==> src/rtl/detector_pkg.sv <==
// Shared encodings for the serial pattern generator and its sequence detector.
// One-hot FSM states plus the default detector pattern.
package detector_pkg;
  localparam int STATE_W = 4;

  localparam logic [STATE_W-1:0] S_IDLE  = 4'b0001;
  localparam logic [STATE_W-1:0] S_SHIFT = 4'b0010;
  localparam logic [STATE_W-1:0] S_GAP   = 4'b0100;
  localparam logic [STATE_W-1:0] S_DONE  = 4'b1000;

  localparam logic [3:0] DET_PATTERN = 4'b1011;
endpackage

==> src/rtl/pattern_piso.sv <==
// MSB-first parallel-in serial-out register with bit counter; load wins over shift.
// Zero latency on msb after load; no backpressure, shifts whenever shift=1.
module pattern_piso #(
  parameter int PAT_W = 4
) (
  input  logic             clk,
  input  logic             rst_n,
  input  logic             load,
  input  logic             shift,
  input  logic [PAT_W-1:0] din,
  output logic             msb,
  output logic             last_bit
);
  localparam int BC_W = $clog2(PAT_W);

  logic [PAT_W-1:0] sh;
  logic [BC_W-1:0]  bit_cnt;

  assign msb      = sh[PAT_W-1];
  assign last_bit = (bit_cnt == BC_W'(PAT_W - 1));

  always_ff @(posedge clk or negedge rst_n) begin
    if (!rst_n) begin
      sh      <= '0;
      bit_cnt <= '0;
    end else if (load) begin
      sh      <= din;
      bit_cnt <= '0;
    end else if (shift) begin
      sh      <= {sh[PAT_W-2:0], 1'b0};
      bit_cnt <= last_bit ? '0 : bit_cnt + 1'b1;
    end
  end
endmodule

==> src/rtl/serial_pattern_gen.sv <==
// Repeats a captured pattern MSB-first with optional idle gaps; first bit one cycle after start.
// No backpressure: start is only sampled in idle, abort returns to idle on the next clock.
module serial_pattern_gen
  import detector_pkg::*;
#(
  parameter int PAT_W = 4,
  parameter int CNT_W = 4,
  parameter int GAP_W = 3
) (
  input  logic               clk_i,
  input  logic               rst_i,
  input  logic               start_i,
  input  logic [PAT_W-1:0]   pattern_i,
  input  logic [CNT_W-1:0]   repeat_i,
  input  logic [GAP_W-1:0]   gap_i,
  input  logic               abort_i,
  output logic               signal_o,
  output logic               valid_o,
  output logic               busy_o,
  output logic               done_o,
  output logic [STATE_W-1:0] current_state_o
);
  logic [STATE_W-1:0] state;
  logic [PAT_W-1:0]   pat_q;
  logic [CNT_W-1:0]   rem_cnt;
  logic [GAP_W-1:0]   gap_q;
  logic [GAP_W-1:0]   gap_cnt;

  logic             piso_load;
  logic             piso_shift;
  logic [PAT_W-1:0] piso_din;
  logic             piso_msb;
  logic             last_bit;

  pattern_piso #(.PAT_W(PAT_W)) u_piso (
    .clk      (clk_i),
    .rst_n    (rst_i),
    .load     (piso_load),
    .shift    (piso_shift),
    .din      (piso_din),
    .msb      (piso_msb),
    .last_bit (last_bit)
  );

  // Reloads use the captured copy so mid-operation input changes have no effect.
  always_comb begin
    piso_load  = 1'b0;
    piso_shift = (state == S_SHIFT);
    piso_din   = pat_q;
    if (state == S_IDLE && start_i && repeat_i != '0) begin
      piso_load = 1'b1;
      piso_din  = pattern_i;
    end else if (state == S_SHIFT && !abort_i && last_bit &&
                 rem_cnt != CNT_W'(1) && gap_q == '0) begin
      piso_load = 1'b1;
    end else if (state == S_GAP && !abort_i && gap_cnt == GAP_W'(1)) begin
      piso_load = 1'b1;
    end
  end

  always_ff @(posedge clk_i or negedge rst_i) begin
    if (!rst_i) begin
      state   <= S_IDLE;
      pat_q   <= '0;
      rem_cnt <= '0;
      gap_q   <= '0;
      gap_cnt <= '0;
    end else begin
      case (state)
        S_IDLE: begin
          if (start_i) begin
            if (repeat_i != '0) begin
              pat_q   <= pattern_i;
              rem_cnt <= repeat_i;
              gap_q   <= gap_i;
              state   <= S_SHIFT;
            end else begin
              state <= S_DONE;
            end
          end
        end
        S_SHIFT: begin
          if (abort_i) begin
            state <= S_IDLE;
          end else if (last_bit) begin
            rem_cnt <= rem_cnt - 1'b1;
            if (rem_cnt == CNT_W'(1)) begin
              state <= S_DONE;
            end else if (gap_q != '0) begin
              gap_cnt <= gap_q;
              state   <= S_GAP;
            end
          end
        end
        S_GAP: begin
          if (abort_i) begin
            state <= S_IDLE;
          end else if (gap_cnt == GAP_W'(1)) begin
            state <= S_SHIFT;
          end else begin
            gap_cnt <= gap_cnt - 1'b1;
          end
        end
        S_DONE:  state <= S_IDLE;
        default: state <= S_IDLE;
      endcase
    end
  end

  // Exact compares so an illegal encoding drives every output low.
  assign valid_o         = (state == S_SHIFT);
  assign signal_o        = valid_o & piso_msb;
  assign busy_o          = (state == S_SHIFT) || (state == S_GAP);
  assign done_o          = (state == S_DONE);
  assign current_state_o = state;
endmodule

==> config.mk <==
export PLATFORM = asap7
export DESIGN_NAME = serial_pattern_gen
export DESIGN_NICKNAME = d
export VERILOG_FILES = /design/src/rtl/detector_pkg.sv /design/src/rtl/pattern_piso.sv /design/src/rtl/serial_pattern_gen.sv
export SDC_FILE = /design/constraint.sdc
export NUM_CORES = 1
export LEC_CHECK = 0
export ABC_AREA = 1
export BUFFER_PORTS_ARGS = -buffer_cell BUFx3_ASAP7_75t_R
export CAP_MARGIN = 20
export CORE_MARGIN = 1
export CORE_UTILIZATION = 55
export CORNER = WC
export CTS_CLUSTER_SIZE = 12
export DETAILED_ROUTE_END_ITERATION = 16
export PLACE_DENSITY = 0.77
export SLEW_MARGIN = 5
export SYNTH_ARGS = -nofsm -noshare
export SYNTH_HDL_FRONTEND = slang
export SYNTH_SLANG_ARGS = --single-unit
==> constraint.sdc <==
# times in ps, capacitances in fF
create_clock -name clk_i -period 500 [get_ports clk_i]
set_input_delay 50 -clock clk_i [delete_from_list [all_inputs] [get_ports clk_i]]
set_output_delay 50 -clock clk_i [all_outputs]
set_load 1 [all_outputs]
[Yosys cells after proc, flatten, opt, wreduce, memory -nomap -nowiden]
Cells that the tools add are included.
Word-level totals
  output and inout bits: 8
  register bits: 24
  word-level logic and storage cells: 80
  bits of input ports: 15
Operators by class
  $add $sub $neg: 3
  multiplexer cells: 30
  equal/unequal tests: 19
  bitwise logic cells: 1
  reduce and logical (&&, ||, !) cells: 20
Operators with widths (number)
  4-bit 2-to-1 mux: 15
  3-bit 2-to-1 mux: 6
  4-bit case mux with 3 select lines: 1
  2-bit inequality test (second input constant): 5
  4-bit by 1-bit equality test with 1-bit output (second input constant): 2
  1-bit logical AND: 8
  4-bit case mux with 2 select lines: 1
  7-bit AND reduction: 1
  2-bit 2-to-1 mux: 3
  2-bit by 1-bit inequality test with 1-bit output (second input constant): 3
  3-bit by 2-bit inequality test with 1-bit output (second input constant): 2
  3-bit case mux with 2 select lines: 1
  2-bit nonzero test: 3
  5-bit AND reduction: 1
  4-bit by 2-bit equality test with 1-bit output (second input constant): 1
  4-bit by 3-bit equality test with 1-bit output (second input constant): 1
  4-bit equality test (second input constant): 1
  4-bit by 1-bit inequality test with 1-bit output (second input constant): 1
  4-bit by 2-bit inequality test with 1-bit output (second input constant): 1
  4-bit AND reduction: 1
  4-bit nonzero test: 1
  4-bit by 1-bit subtractor with 4-bit output (second input constant): 1
  3-bit by 1-bit equality test with 1-bit output (second input constant): 1
  3-bit logical NOT: 1
  other kinds (9): 11

[Logic depth before layout (Yosys ltp)]
Gate-level depths: netlist of the first run.
  depth after elaboration: 8
  depth in mapped cells: 11
  mapped depth without buffers: 10

[By module]
From an unflattened synthesis of the first run, not the netlist that was laid out.
Second synthesis, totals
  cells, all modules: 187
  area total of the unflattened synthesis: 25.253 um^2
Modules (own cells, without submodules)
  serial_pattern_gen: cells an instance 149, seq. area each 6.823 um^2, times used 1, area each 19.785 um^2
  pattern_piso: cells an instance 38, seq. area each 2.274 um^2, times used 1, area each 5.468 um^2

[Worst setup path after synthesis of the first run]
No wires, ideal clock.
  path type: register -> register
  start: register state[2], in the netlist current_state_o[2]
  end: register rem_cnt[2]
  buffers on the path: 2
  period minus slack after synthesis: 424.1 ps
  cell stages (with the launch flop): 10
  setup time: 36.7 ps
  data required time: 463.3 ps
  path slack: 75.9 ps
  arrival: 387.4 ps
  path through: DFFASRHQNx1 NAND2x2 INVx2 AND2x4 BUFx12f NAND2x1 AND3x1 BUFx3 NOR2x1 AOI21x1
Between the ends
  word-level cells in the longest chain between the ends: 3
  elaborated cells on any way between the ends: 9
  those cells by class: eq/ne: 6; mux: 1; reduce/logical: 2
Ends and longest elaborated chain
  start: declaration: line serial_pattern_gen.sv:23  | logic [STATE_W-1:0] state;
  start signal: assignment: line serial_pattern_gen.sv:63  | state <= S_IDLE;
  start signal: assignment: line serial_pattern_gen.sv:76  | state <= S_SHIFT;
  start signal: assignment: line serial_pattern_gen.sv:78  | state <= S_DONE;
  4-bit by 2-bit equality test with 1-bit output *
  via valid_o: line serial_pattern_gen.sv:18  | output logic valid_o,
  2-bit by 1-bit inequality test with 1-bit output (no source line), or another cell as far along
  5-bit AND reduction (no source line)
  end signal: assignment: line serial_pattern_gen.sv:74  | rem_cnt <= repeat_i;
  end signal: assignment: line serial_pattern_gen.sv:86  | rem_cnt <= rem_cnt - 1'b1;
  end: declaration: line serial_pattern_gen.sv:25  | logic [CNT_W-1:0] rem_cnt;
Mark *: on every way through the listed nets, which the timed path passes. The rest lies on a longest branch.
A chain may end at the register's enable or synchronous reset.

[Worst setup path after layout of the first run]
  start: register state[2], in the netlist current_state_o[2]
  end: output busy_o
Between the ends
  word-level cells in the longest chain between the ends: 2
  elaborated cells on any way between the ends: 3
  those cells by class: eq/ne: 2; reduce/logical: 1
Ends and longest elaborated chain
  4-bit by 2-bit equality test with 1-bit output / 4-bit by 3-bit equality test with 1-bit output (equally long branches): line serial_pattern_gen.sv:113  | assign busy_o = (state == S_SHIFT) || (state == S_GAP);
  1-bit logical OR *: line serial_pattern_gen.sv:113
  end: declaration: line serial_pattern_gen.sv:19  | output logic busy_o,
Every way passes the cells marked *; elsewhere a longest branch is shown, timed or not.

==> results.sh, run 1 <==
export IMPL_status="finished clean"
export IMPL_wl_per_cell_um=1.34
export IMPL_grt_pass1_wl_um=674
export IMPL_path_class="register to primary output"
export IMPL_rsz0062_at_grt="false"
export IMPL_p_int_mw=0.152
export IMPL_final_cell_count_no_fill=293
export IMPL_cap_violations=0
export IMPL_clk_pin_slew_ps=67
export IMPL_setup_viol=0
export IMPL_clk_latency_ps=74
export IMPL_vdd_drop_max_uv=2230
export IMPL_ys_flop_type="DFFASRHQNx1"
export IMPL_critPathMaxStageDelay_ps=132
export IMPL_place_inst=280
export IMPL_portBuffers=22
export IMPL_finalSetupTns_ps=0
export IMPL_avgSynthCellArea_um2=0.131
export IMPL_cp_data_arrival_time_ps=429
export IMPL_p_sw_mw=0.127
export IMPL_final_core_util_pct=68.9
export IMPL_slew_violations=0
export IMPL_place_ws_ps=42.9
export IMPL_async_reset_ff_share_pct=100
export IMPL_end_kind="primary output"
export IMPL_combPwrFrac_pct=58.9
export IMPL_area_growth_pct=19.1
export IMPL_dieArea_um2=76.7
export IMPL_finalHoldViolations=0
export IMPL_synth_cell_types=27
export IMPL_cts_root_buffer="BUFx2"
export IMPL_finalCritPeriodShare_pct=95.9
export IMPL_fp_coreArea_um2=43.4
export IMPL_power_total_mw=0.279
export IMPL_final_layout_size_suffix_gt1_share_pct=30.2
export IMPL_clock_path_buffers=2
export IMPL_power_density_nw_per_um2=9330
export IMPL_hp_class="input pin to async pin"
export IMPL_relSlewSlack_pct=51.9
export IMPL_fmax_mhz=2090
export IMPL_synth_most_common_cell="NAND2x1"
export IMPL_path_max_fanout=12
export IMPL_pwr_share_seq_pct=34.2
export IMPL_overflow=0
export IMPL_synth_top_area_share_pct=36.2
export IMPL_dr_total_vias=1630
export IMPL_seq_area_frac_synth_pct=36.2
export IMPL_rows=24
export IMPL_grt_usage_pct=6.77
export IMPL_p_clk_share_pct=7.0
export IMPL_cts_sinks=24
export IMPL_finClkSkew_ps=8.21
export IMPL_p_sw_share_pct=45.4
export IMPL_dieWidth_um=8.76
export IMPL_start_util_pct=57.9
export IMPL_yosysTopAreaCell="DFFASRHQNx1"
export IMPL_htree_levels=1
export IMPL_nNetsFinal=261
export IMPL_tightest_slew_ps=154
export IMPL_synth_yosys_warnings=1
export IMPL_cts_buffers=3
export IMPL_drt_first_pass_iters=3
export IMPL_io_pins=23
export IMPL_cts_tree="done"
export IMPL_cp_required_ps=450
export IMPL_cellLeakagePower_nw=283
export IMPL_path_cells="NAND2x2 -> INVx2 -> AND2x4 -> INVx5 -> NAND2x2 -> BUFx3"
export IMPL_synth_area_leaders="DFFASRHQNx1, NAND2x1, NOR2x1"
export IMPL_cts_setup_buffers=0
export IMPL_fp_dieH_um=8.76
export IMPL_final_setup_worst_slack_ps=20.7
export IMPL_fin_crit_ps=479
export IMPL_grt_max_degree=24
export IMPL_ys_ff_latch=24
export IMPL_diodes=0
export IMPL_synthCells=191
export IMPL_drtIter0Drc=19
export IMPL_routed_wl_um=393
export IMPL_ant_nets=0
export IMPL_route_detailed_drc=0
export IMPL_drt_vias_per_instance=5.56
export IMPL_synth_common_cells="NAND2x1, INVx1, DFFASRHQNx1"
export IMPL_timing_critical_path_mode_cell="NAND2x2"
export IMPL_critPathSlowestCell="DFFASRHQNx1"
export IMPL_cp_start_kind="register"
export IMPL_grt_pass1_vias=1532
export IMPL_globalplace_congestion=0.500
export IMPL_syn_area_um2=25.1
export IMPL_hpwl_um=314
worst max-delay path: cells and delay by family (launching register included):
kind,cells,cell delay [ps]
buffers and inverters,3,96
DFF,1,132
and+or+nand+nor,3,123
routing by layer:
layer / routed length [um] / global-route usage [%]
M6: 0 / 0
M7: 0 / 0
M3: 193 / 13.7
M5: 9 / 1.68
M4: 27 / 1.72
M2: 162 / 15.8
kinds of logic (layout without fill, tap and decap cells):
kind of cell	Yosys count	count (layout)	synth area share, %
XOR/XNOR	4	4	2.56
AND/OR/NAND/NOR	89	89	38.2
flip-flops	24	24	36.2
buffers and inverters	41	72	9.41
AO/OA/AOI/OAI	32	32	13.4
other	1	24	0.174
placed cells by master, fill, tap and decap left out, types with 3 or more instances in the layout:
cell         count
NOR2x1          20
OAI21x1         11
AOI21x1          4
TIEHIx1         24
NOR3x1           4
BUFx3           23
DFFASRHQNx1     24
NAND2x2          8
AO21x1           8
OA21x2           9
AND3x1           4
INVx1           27
NAND3x1          8
BUFx2           12
AND2x2           3
NOR2x2           3
INVx2            6
NAND2x1         33
worst paths after layout:
path                                      end               start  slack [ps]  depth (start not counted)
max                                    busy_o  current_state_o[2]          21                          6
min                        current_state_o[0]               rst_i          10                          4
max in group asynchronous          rem_cnt[0]               rst_i         370                          5
min in group clk_i                 rem_cnt[2]         repeat_i[2]          19                          4
min reg2reg                          pat_q[0]            pat_q[0]          81                          1
max reg2reg                        rem_cnt[2]  current_state_o[2]          26                          7
what timing repair did:
action / 4_1_cts / 5_1_grt
hold buffers: 9 / 0
setup endpoints to repair: 0 / 1
endpoints found under the hold margin: 29 / 0
resized for setup: 0 / 1
area by class of cell:
cell class	instances	area [um^2]
multi-input cells	125	13.6
tie cells	24	1.05
clock buffers	3	0.219
well taps	48	1.40
repair buffers	32	2.67
flip-flops and latches	24	9.10
clock inverters	1	0.0729
fillers	245	13.5
inverters	36	1.79
stage by stage:
| step | area (um^2) | hold slack (ps) |
|---|---|---|
| final | 29.9 | 9.81 |
| after global routing | 29.9 | 6.62 |
| after CTS | 29.9 | 8.60 |
| after detailed placement | 28.9 | 70.8 |
| after global placement | 28.9 | 70.7 |
| after floorplan | 26.1 | 7.16 |
state kept, by name, indices dropped and copies added (netlist names):
register and cells:
current_state_o 4, pat_q 4, rem_cnt 4, u_piso.sh 4, gap_cnt 3, gap_q 3, u_piso.bit_cnt 2
power groups by stage:
| stage | clock [mW] | combinational [mW] | sequential (mW) |
|---|---|---|---|
| 6_report | 0.0194 | 0.164 | 0.0954 |
| 5_1_grt | 0.0210 | 0.173 | 0.0968 |
| 4_1_cts | 0.0199 | 0.165 | 0.0955 |
| 3_5_place_dp | 0 | 0.163 | 0.0970 |
| 3_3_place_gp | 0 | 0.162 | 0.0965 |
| 2_1_floorplan | 0 | 0.148 | 0.0946 |
Note: power is estimated with default switching activity, not from simulation.
==> run 2: changes to the inputs <==
- REMOVE_ABC_BUFFERS: unset -> 1
- SLEW_MARGIN: 5 -> 20
==> run 2 against run 1 <==
- sequential power down 1%
- power up 1.7%
- clock skew down 0.99 ps
- maximum frequency up 1.9%
- critical path type is now register to register
- critical endpoint is now rem_cnt[3]
==> results.sh, run 2 (same netlist as run 1, synthesis figures left out) <==
export IMPL_grt_max_degree=15
export IMPL_nNetsFinal=262
export IMPL_cts_buffers=3
export IMPL_path_max_fanout=9
export IMPL_path_cells="NAND2x2 -> INVx2 -> AND2x4 -> NAND2x1 -> AND3x1 -> NOR2x1 -> AOI21x1"
export IMPL_route_detailed_drc=0
export IMPL_cp_data_arrival_time_ps=515
export IMPL_critPathBufInv=1
export IMPL_rows=24
export IMPL_critPathMaxStageDelay_ps=133
export IMPL_dr_wl_m3_um=198
export IMPL_routed_wl_um=402
export IMPL_ant_nets=0
export IMPL_grt_pass1_wl_um=695
export IMPL_cts_tree="done"
export IMPL_fp_dieH_um=8.76
export IMPL_status="finished clean"
export IMPL_cts_sinks=24
export IMPL_fin_crit_ps=470
export IMPL_fp_coreArea_um2=43.4
export IMPL_critPathSlowestCell="DFFASRHQNx1"
export IMPL_finalCritPeriodShare_pct=94.0
export IMPL_wl_m4_um=30
export IMPL_setup_viol=0
export IMPL_overflow=0
export IMPL_final_layout_size_suffix_gt1_share_pct=30.5
export IMPL_relSlewSlack_pct=59.9
export IMPL_clk_latency_ps=74
export IMPL_finClkSkew_ps=7.23
export IMPL_drt_vias_per_instance=5.53
export IMPL_tightest_slew_ps=128
export IMPL_power_total_mw=0.284
export IMPL_grt_pass1_vias=1632
export IMPL_start_util_pct=57.9
export IMPL_cp_required_ps=545
export IMPL_cellLeakagePower_nw=285
export IMPL_io_pins=23
export IMPL_finalSetupTns_ps=0
export IMPL_dr_total_vias=1627
export IMPL_vdd_drop_max_uv=2060
export IMPL_drt_first_pass_iters=2
export IMPL_clk_pin_slew_ps=64
export IMPL_grt_usage_pct=7.02
export IMPL_finalHoldViolations=0
export IMPL_clock_path_buffers=2
export IMPL_reg2reg_slack_ps=30
export IMPL_dieWidth_um=8.76
export IMPL_end_kind="register"
export IMPL_portBuffers=22
export IMPL_htree_levels=1
export IMPL_cap_violations=0
export IMPL_fmax_mhz=2130
export IMPL_layout_commonest_cell="NAND2x1"
export IMPL_drt_m2_wl_um=156
export IMPL_path_class="register to register"
export IMPL_critPathTopFamily="simple AND/OR/NAND/NOR gates"
export IMPL_cp_start_kind="register"
export IMPL_area_growth_pct=19.7
export IMPL_rsz0062_at_grt="false"
export IMPL_cts_root_buffer="BUFx2"
export IMPL_hp_class="input pin to async pin"
export IMPL_diodes=0
export IMPL_slew_violations=0
export IMPL_final_cell_mix="NAND2x1, INVx1, DFFASRHQNx1, TIEHIx1, BUFx3"
export IMPL_globalplace_congestion=0.510
export IMPL_power_density_nw_per_um2=9440
export IMPL_wl_per_cell_um=1.37
export IMPL_hpwl_um=318
export IMPL_drtIter0Drc=14
export IMPL_dieArea_um2=76.7
[run 2: changes by cell type in the layout (fill, tap and decap cells not counted), sizes merged]
| cell | before | now |
|---|---|---|
| BUF | 35 | 37 |
| INV | 37 | 36 |
[run 2: power breakdown]
part,leakage [nW],switching (mW),internal [mW]
sequential,58.7,0.0182,0.0760
clock,6.13,0.0135,0.0101
combinational,220,0.0947,0.0708
[run 2: cell type report]
| class | count | area [um^2] |
|---|---|---|
| multi-input cells | 125 | 13.6 |
| fillers | 264 | 13.3 |
| flip-flops and latches | 24 | 9.10 |
| repair buffers | 33 | 2.73 |
| inverters | 36 | 1.78 |
| well taps | 48 | 1.40 |
| tie cells | 24 | 1.05 |
| clock buffers | 4 | 0.394 |
[run 2: worst paths after layout]
check | depth (start not counted) | startpoint | end
max | 7 | current_state_o[2] | rem_cnt[3]
min | 3 | rst_i | rem_cnt[2]
max reg2reg | 7 | current_state_o[2] | rem_cnt[3]
min reg2reg | 1 | pat_q[0] | pat_q[0]
max in group asynchronous | 4 | rst_i | gap_q[1]
min in group clk_i | 4 | repeat_i[2] | rem_cnt[2]
[run 2: stage by stage]
stage                     setup WS (ps)  instance area (um^2)  hold slack, ps  util, %  cells
after floorplan                    57.3                  25.5            7.16        -    209
after global placement             49.1                  29.1            70.6     67.0    282
after detailed placement           41.5                  29.1            71.1     67.0    282
after CTS                          30.7                  30.0           0.351     69.1    293
after global routing               10.9                  30.0            6.32     69.3    294
final                              29.8                  30.0            5.38     69.3    294
[run 2: routing by layer]
| metal | up-vias | GRT usage [%] | share of wire (%) |
|---|---|---|---|
| M1 | 670 | - | - |
| M2 | 870 | 15.7 | 39 |
| M3 | 72 | 14.3 | 49 |
| M4 | 15 | 1.50 | 7.5 |
| M5 | 0 | 2.75 | 3.7 |
| M6 | 0 | 0 | 0 |
| M7 | - | 0 | 0 |
[run 2: worst register-to-register path: stages (launching register included)]
cell and delay (ps):
DFFASRHQNx1 133, NAND2x2 46, INVx2 28, AND2x4 46, NAND2x1 30, AND3x1 93, NOR2x1 40, AOI21x1 24
[run 2: timing repair]
item	4_1_cts	5_1_grt
gates resized for setup	0	0
hold buffers	7	1
endpoints found under the hold margin	28	1
setup buffers	0	0
==> run 3: changes to the inputs <==
- CORE_MARGIN: 1 -> 1.2
==> run 3 against run 2 <==
- worst setup slack lost 2.3 ps
- cell count up 0.34%
- critical endpoint is now rem_cnt[2]
- worst hold slack better by 3.9 ps
- critical path depth stayed put
- routed wire length increased by 1.5%
==> results.sh, run 3 (same netlist as run 1, synthesis figures left out) <==
export IMPL_setup_viol=0
export IMPL_final_cell_mix="NAND2x1, INVx1, DFFASRHQNx1, TIEHIx1, BUFx3"
export IMPL_p_sw_share_pct=45.5
export IMPL_start_util_pct=57.9
export IMPL_m2_usage_pct=14.0
export IMPL_dr_total_vias=1607
export IMPL_pwr_share_seq_pct=33.6
export IMPL_critPathTopFamily="simple AND/OR/NAND/NOR gates"
export IMPL_finClkSkew_ps=10.2
export IMPL_nNetsFinal=263
export IMPL_grt_usage_pct=6.36
export IMPL_p_sw_mw=0.128
export IMPL_overflow=0
export IMPL_grt_pass1_vias=1550
export IMPL_cp_data_arrival_time_ps=517
export IMPL_critPathMaxStageDelay_ps=136
export IMPL_n_fill_cell=257
export IMPL_cp_start_kind="register"
export IMPL_path_class="register to register"
export IMPL_clk_pin_slew_ps=70
export IMPL_fin_crit_ps=473
export IMPL_grt_pass1_wl_um=704
export IMPL_layout_commonest_cell="NAND2x1"
export IMPL_path_max_fanout=9
export IMPL_multi_input_area_um2=13.6
export IMPL_diodes=0
export IMPL_rows=24
export IMPL_dieWidth_um=9.16
export IMPL_path_cells="NAND2x2 -> INVx2 -> AND2x4 -> NAND2x1 -> AND3x1 -> NOR2x1 -> AOI21x1"
export IMPL_grt_util_m4_pct=1.52
export IMPL_p_clk_share_pct=7.0
export IMPL_cts_sinks=24
export IMPL_fmax_mhz=2120
export IMPL_area_growth_pct=19.6
export IMPL_cts_tree="done"
export IMPL_htree_levels=1
export IMPL_finalHoldViolations=0
export IMPL_rsz0062_at_grt="false"
export IMPL_critPathBufInv=1
export IMPL_hpwl_um=327
export IMPL_final_setup_worst_slack_ps=27.4
export IMPL_globalplace_congestion=0.539
export IMPL_relSlewSlack_pct=52.0
export IMPL_cts_root_buffer="BUFx2"
export IMPL_cap_violations=0
export IMPL_final_layout_size_suffix_gt1_share_pct=30.8
export IMPL_p_int_mw=0.153
export IMPL_seq_area_um2=9.10
export IMPL_status="finished clean"
export IMPL_finalCritPeriodShare_pct=94.5
export IMPL_vdd_drop_max_uv=2100
export IMPL_grt_most_used_layer="M2"
export IMPL_drtIter0Drc=30
export IMPL_wl_per_cell_um=1.38
export IMPL_fp_dieH_um=9.16
export IMPL_tightest_slew_ps=154
export IMPL_clock_path_buffers=2
export IMPL_power_density_nw_per_um2=9350
export IMPL_route_detailed_drc=0
export IMPL_cp_required_ps=544
export IMPL_clk_latency_ps=76
export IMPL_reg2reg_slack_ps=27
export IMPL_ant_nets=0
export IMPL_drt_vias_per_instance=5.45
export IMPL_r2r_start="current_state_o[2]"
export IMPL_dieArea_um2=83.8
export IMPL_cts_setup_buffers=0
export IMPL_io_pins=23
export IMPL_combPwrFrac_pct=59.4
export IMPL_hp_class="input pin to async pin"
export IMPL_grt_max_degree=24
export IMPL_r2r_end="rem_cnt[2]"
export IMPL_grt_use_m3_pct=13.1
export IMPL_routed_wl_um=408
export IMPL_fp_coreArea_um2=43.4
export IMPL_place_ws_ps=43.2
export IMPL_slew_violations=0
export IMPL_cellLeakagePower_nw=284
export IMPL_drt_first_pass_iters=3
export IMPL_finalSetupTns_ps=0
export IMPL_critPathSlowestCell="DFFASRHQNx1"
export IMPL_end_kind="register"
export IMPL_portBuffers=22
export IMPL_cts_buffers=3
export IMPL_r2r_cells=7
## run 3: changes by cell type in the layout (fill, tap and decap cells not counted)
cell / before / now
BUFx2: 14 / 15
BUFx8: 1 / 0
INVx3: 1 / 2
## run 3: cell type report
cell class / count / area share (%)
Multi-Input combinational cell: 125 / 45.3
Timing Repair Buffer: 34 / 9.32
Tap cell: 48 / 4.66
Inverter: 36 / 5.93
Tie cell: 24 / 3.50
Clock inverter: 1 / 0.243
Clock buffer: 3 / 0.729
Sequential cell: 24 / 30.3
## run 3: through the flow
stage               hold WS, ps  utilization [%]  std cells  instance area (um^2)  power [mW]
finish                     9.26             69.2        295                  30.0       0.281
global route               7.02             69.2        295                  30.0       0.294
CTS                        7.66             69.2        295                  30.0       0.282
detailed placement         70.2             67.0        282                  29.1       0.261
global placement           70.1             67.0        282                  29.1       0.260
floorplan                  7.16                -        209                  25.5       0.236
## run 3: layer usage
| metal | wire [um] | share of wire, % |
|---|---|---|
| M7 | 0 | 0 |
| M6 | 0 | 0 |
| M5 | 15 | 3.7 |
| M4 | 27 | 6.6 |
| M3 | 203 | 50 |
| M2 | 161 | 39 |
## run 3: tightest hold or removal path, stage by stage
cell and delay [ps]:
BUFx2 19, BUFx2 23, BUFx2 23, BUFx3 24
## run 3: power groups by stage
stage	combinational (mW)	sequential (mW)	clock [mW]
after global routing	0.177	0.0958	0.0211
after global placement	0.164	0.0954	0
final	0.167	0.0943	0.0198
after floorplan	0.142	0.0946	0
after CTS	0.167	0.0942	0.0199
after detailed placement	0.166	0.0957	0
## run 3: repair_timing
item | in CTS | in global routing
resized for setup | 0 | 0
hold endpoints to repair | 29 | 0
hold buffers | 9 | 0
## run 3: worst max-delay path by stage
| stage | from | end | cells after the start |
|---|---|---|---|
| floorplan | current_state_o[0] | u_piso.bit_cnt[1] | 9 |
| global placement | rem_cnt[1] | u_piso.bit_cnt[1] | 9 |
| detailed placement | current_state_o[2] | rem_cnt[3] | 7 |
| CTS | current_state_o[2] | rem_cnt[3] | 7 |
| global route | current_state_o[2] | rem_cnt[3] | 7 |
| finish | current_state_o[2] | rem_cnt[2] | 7 |
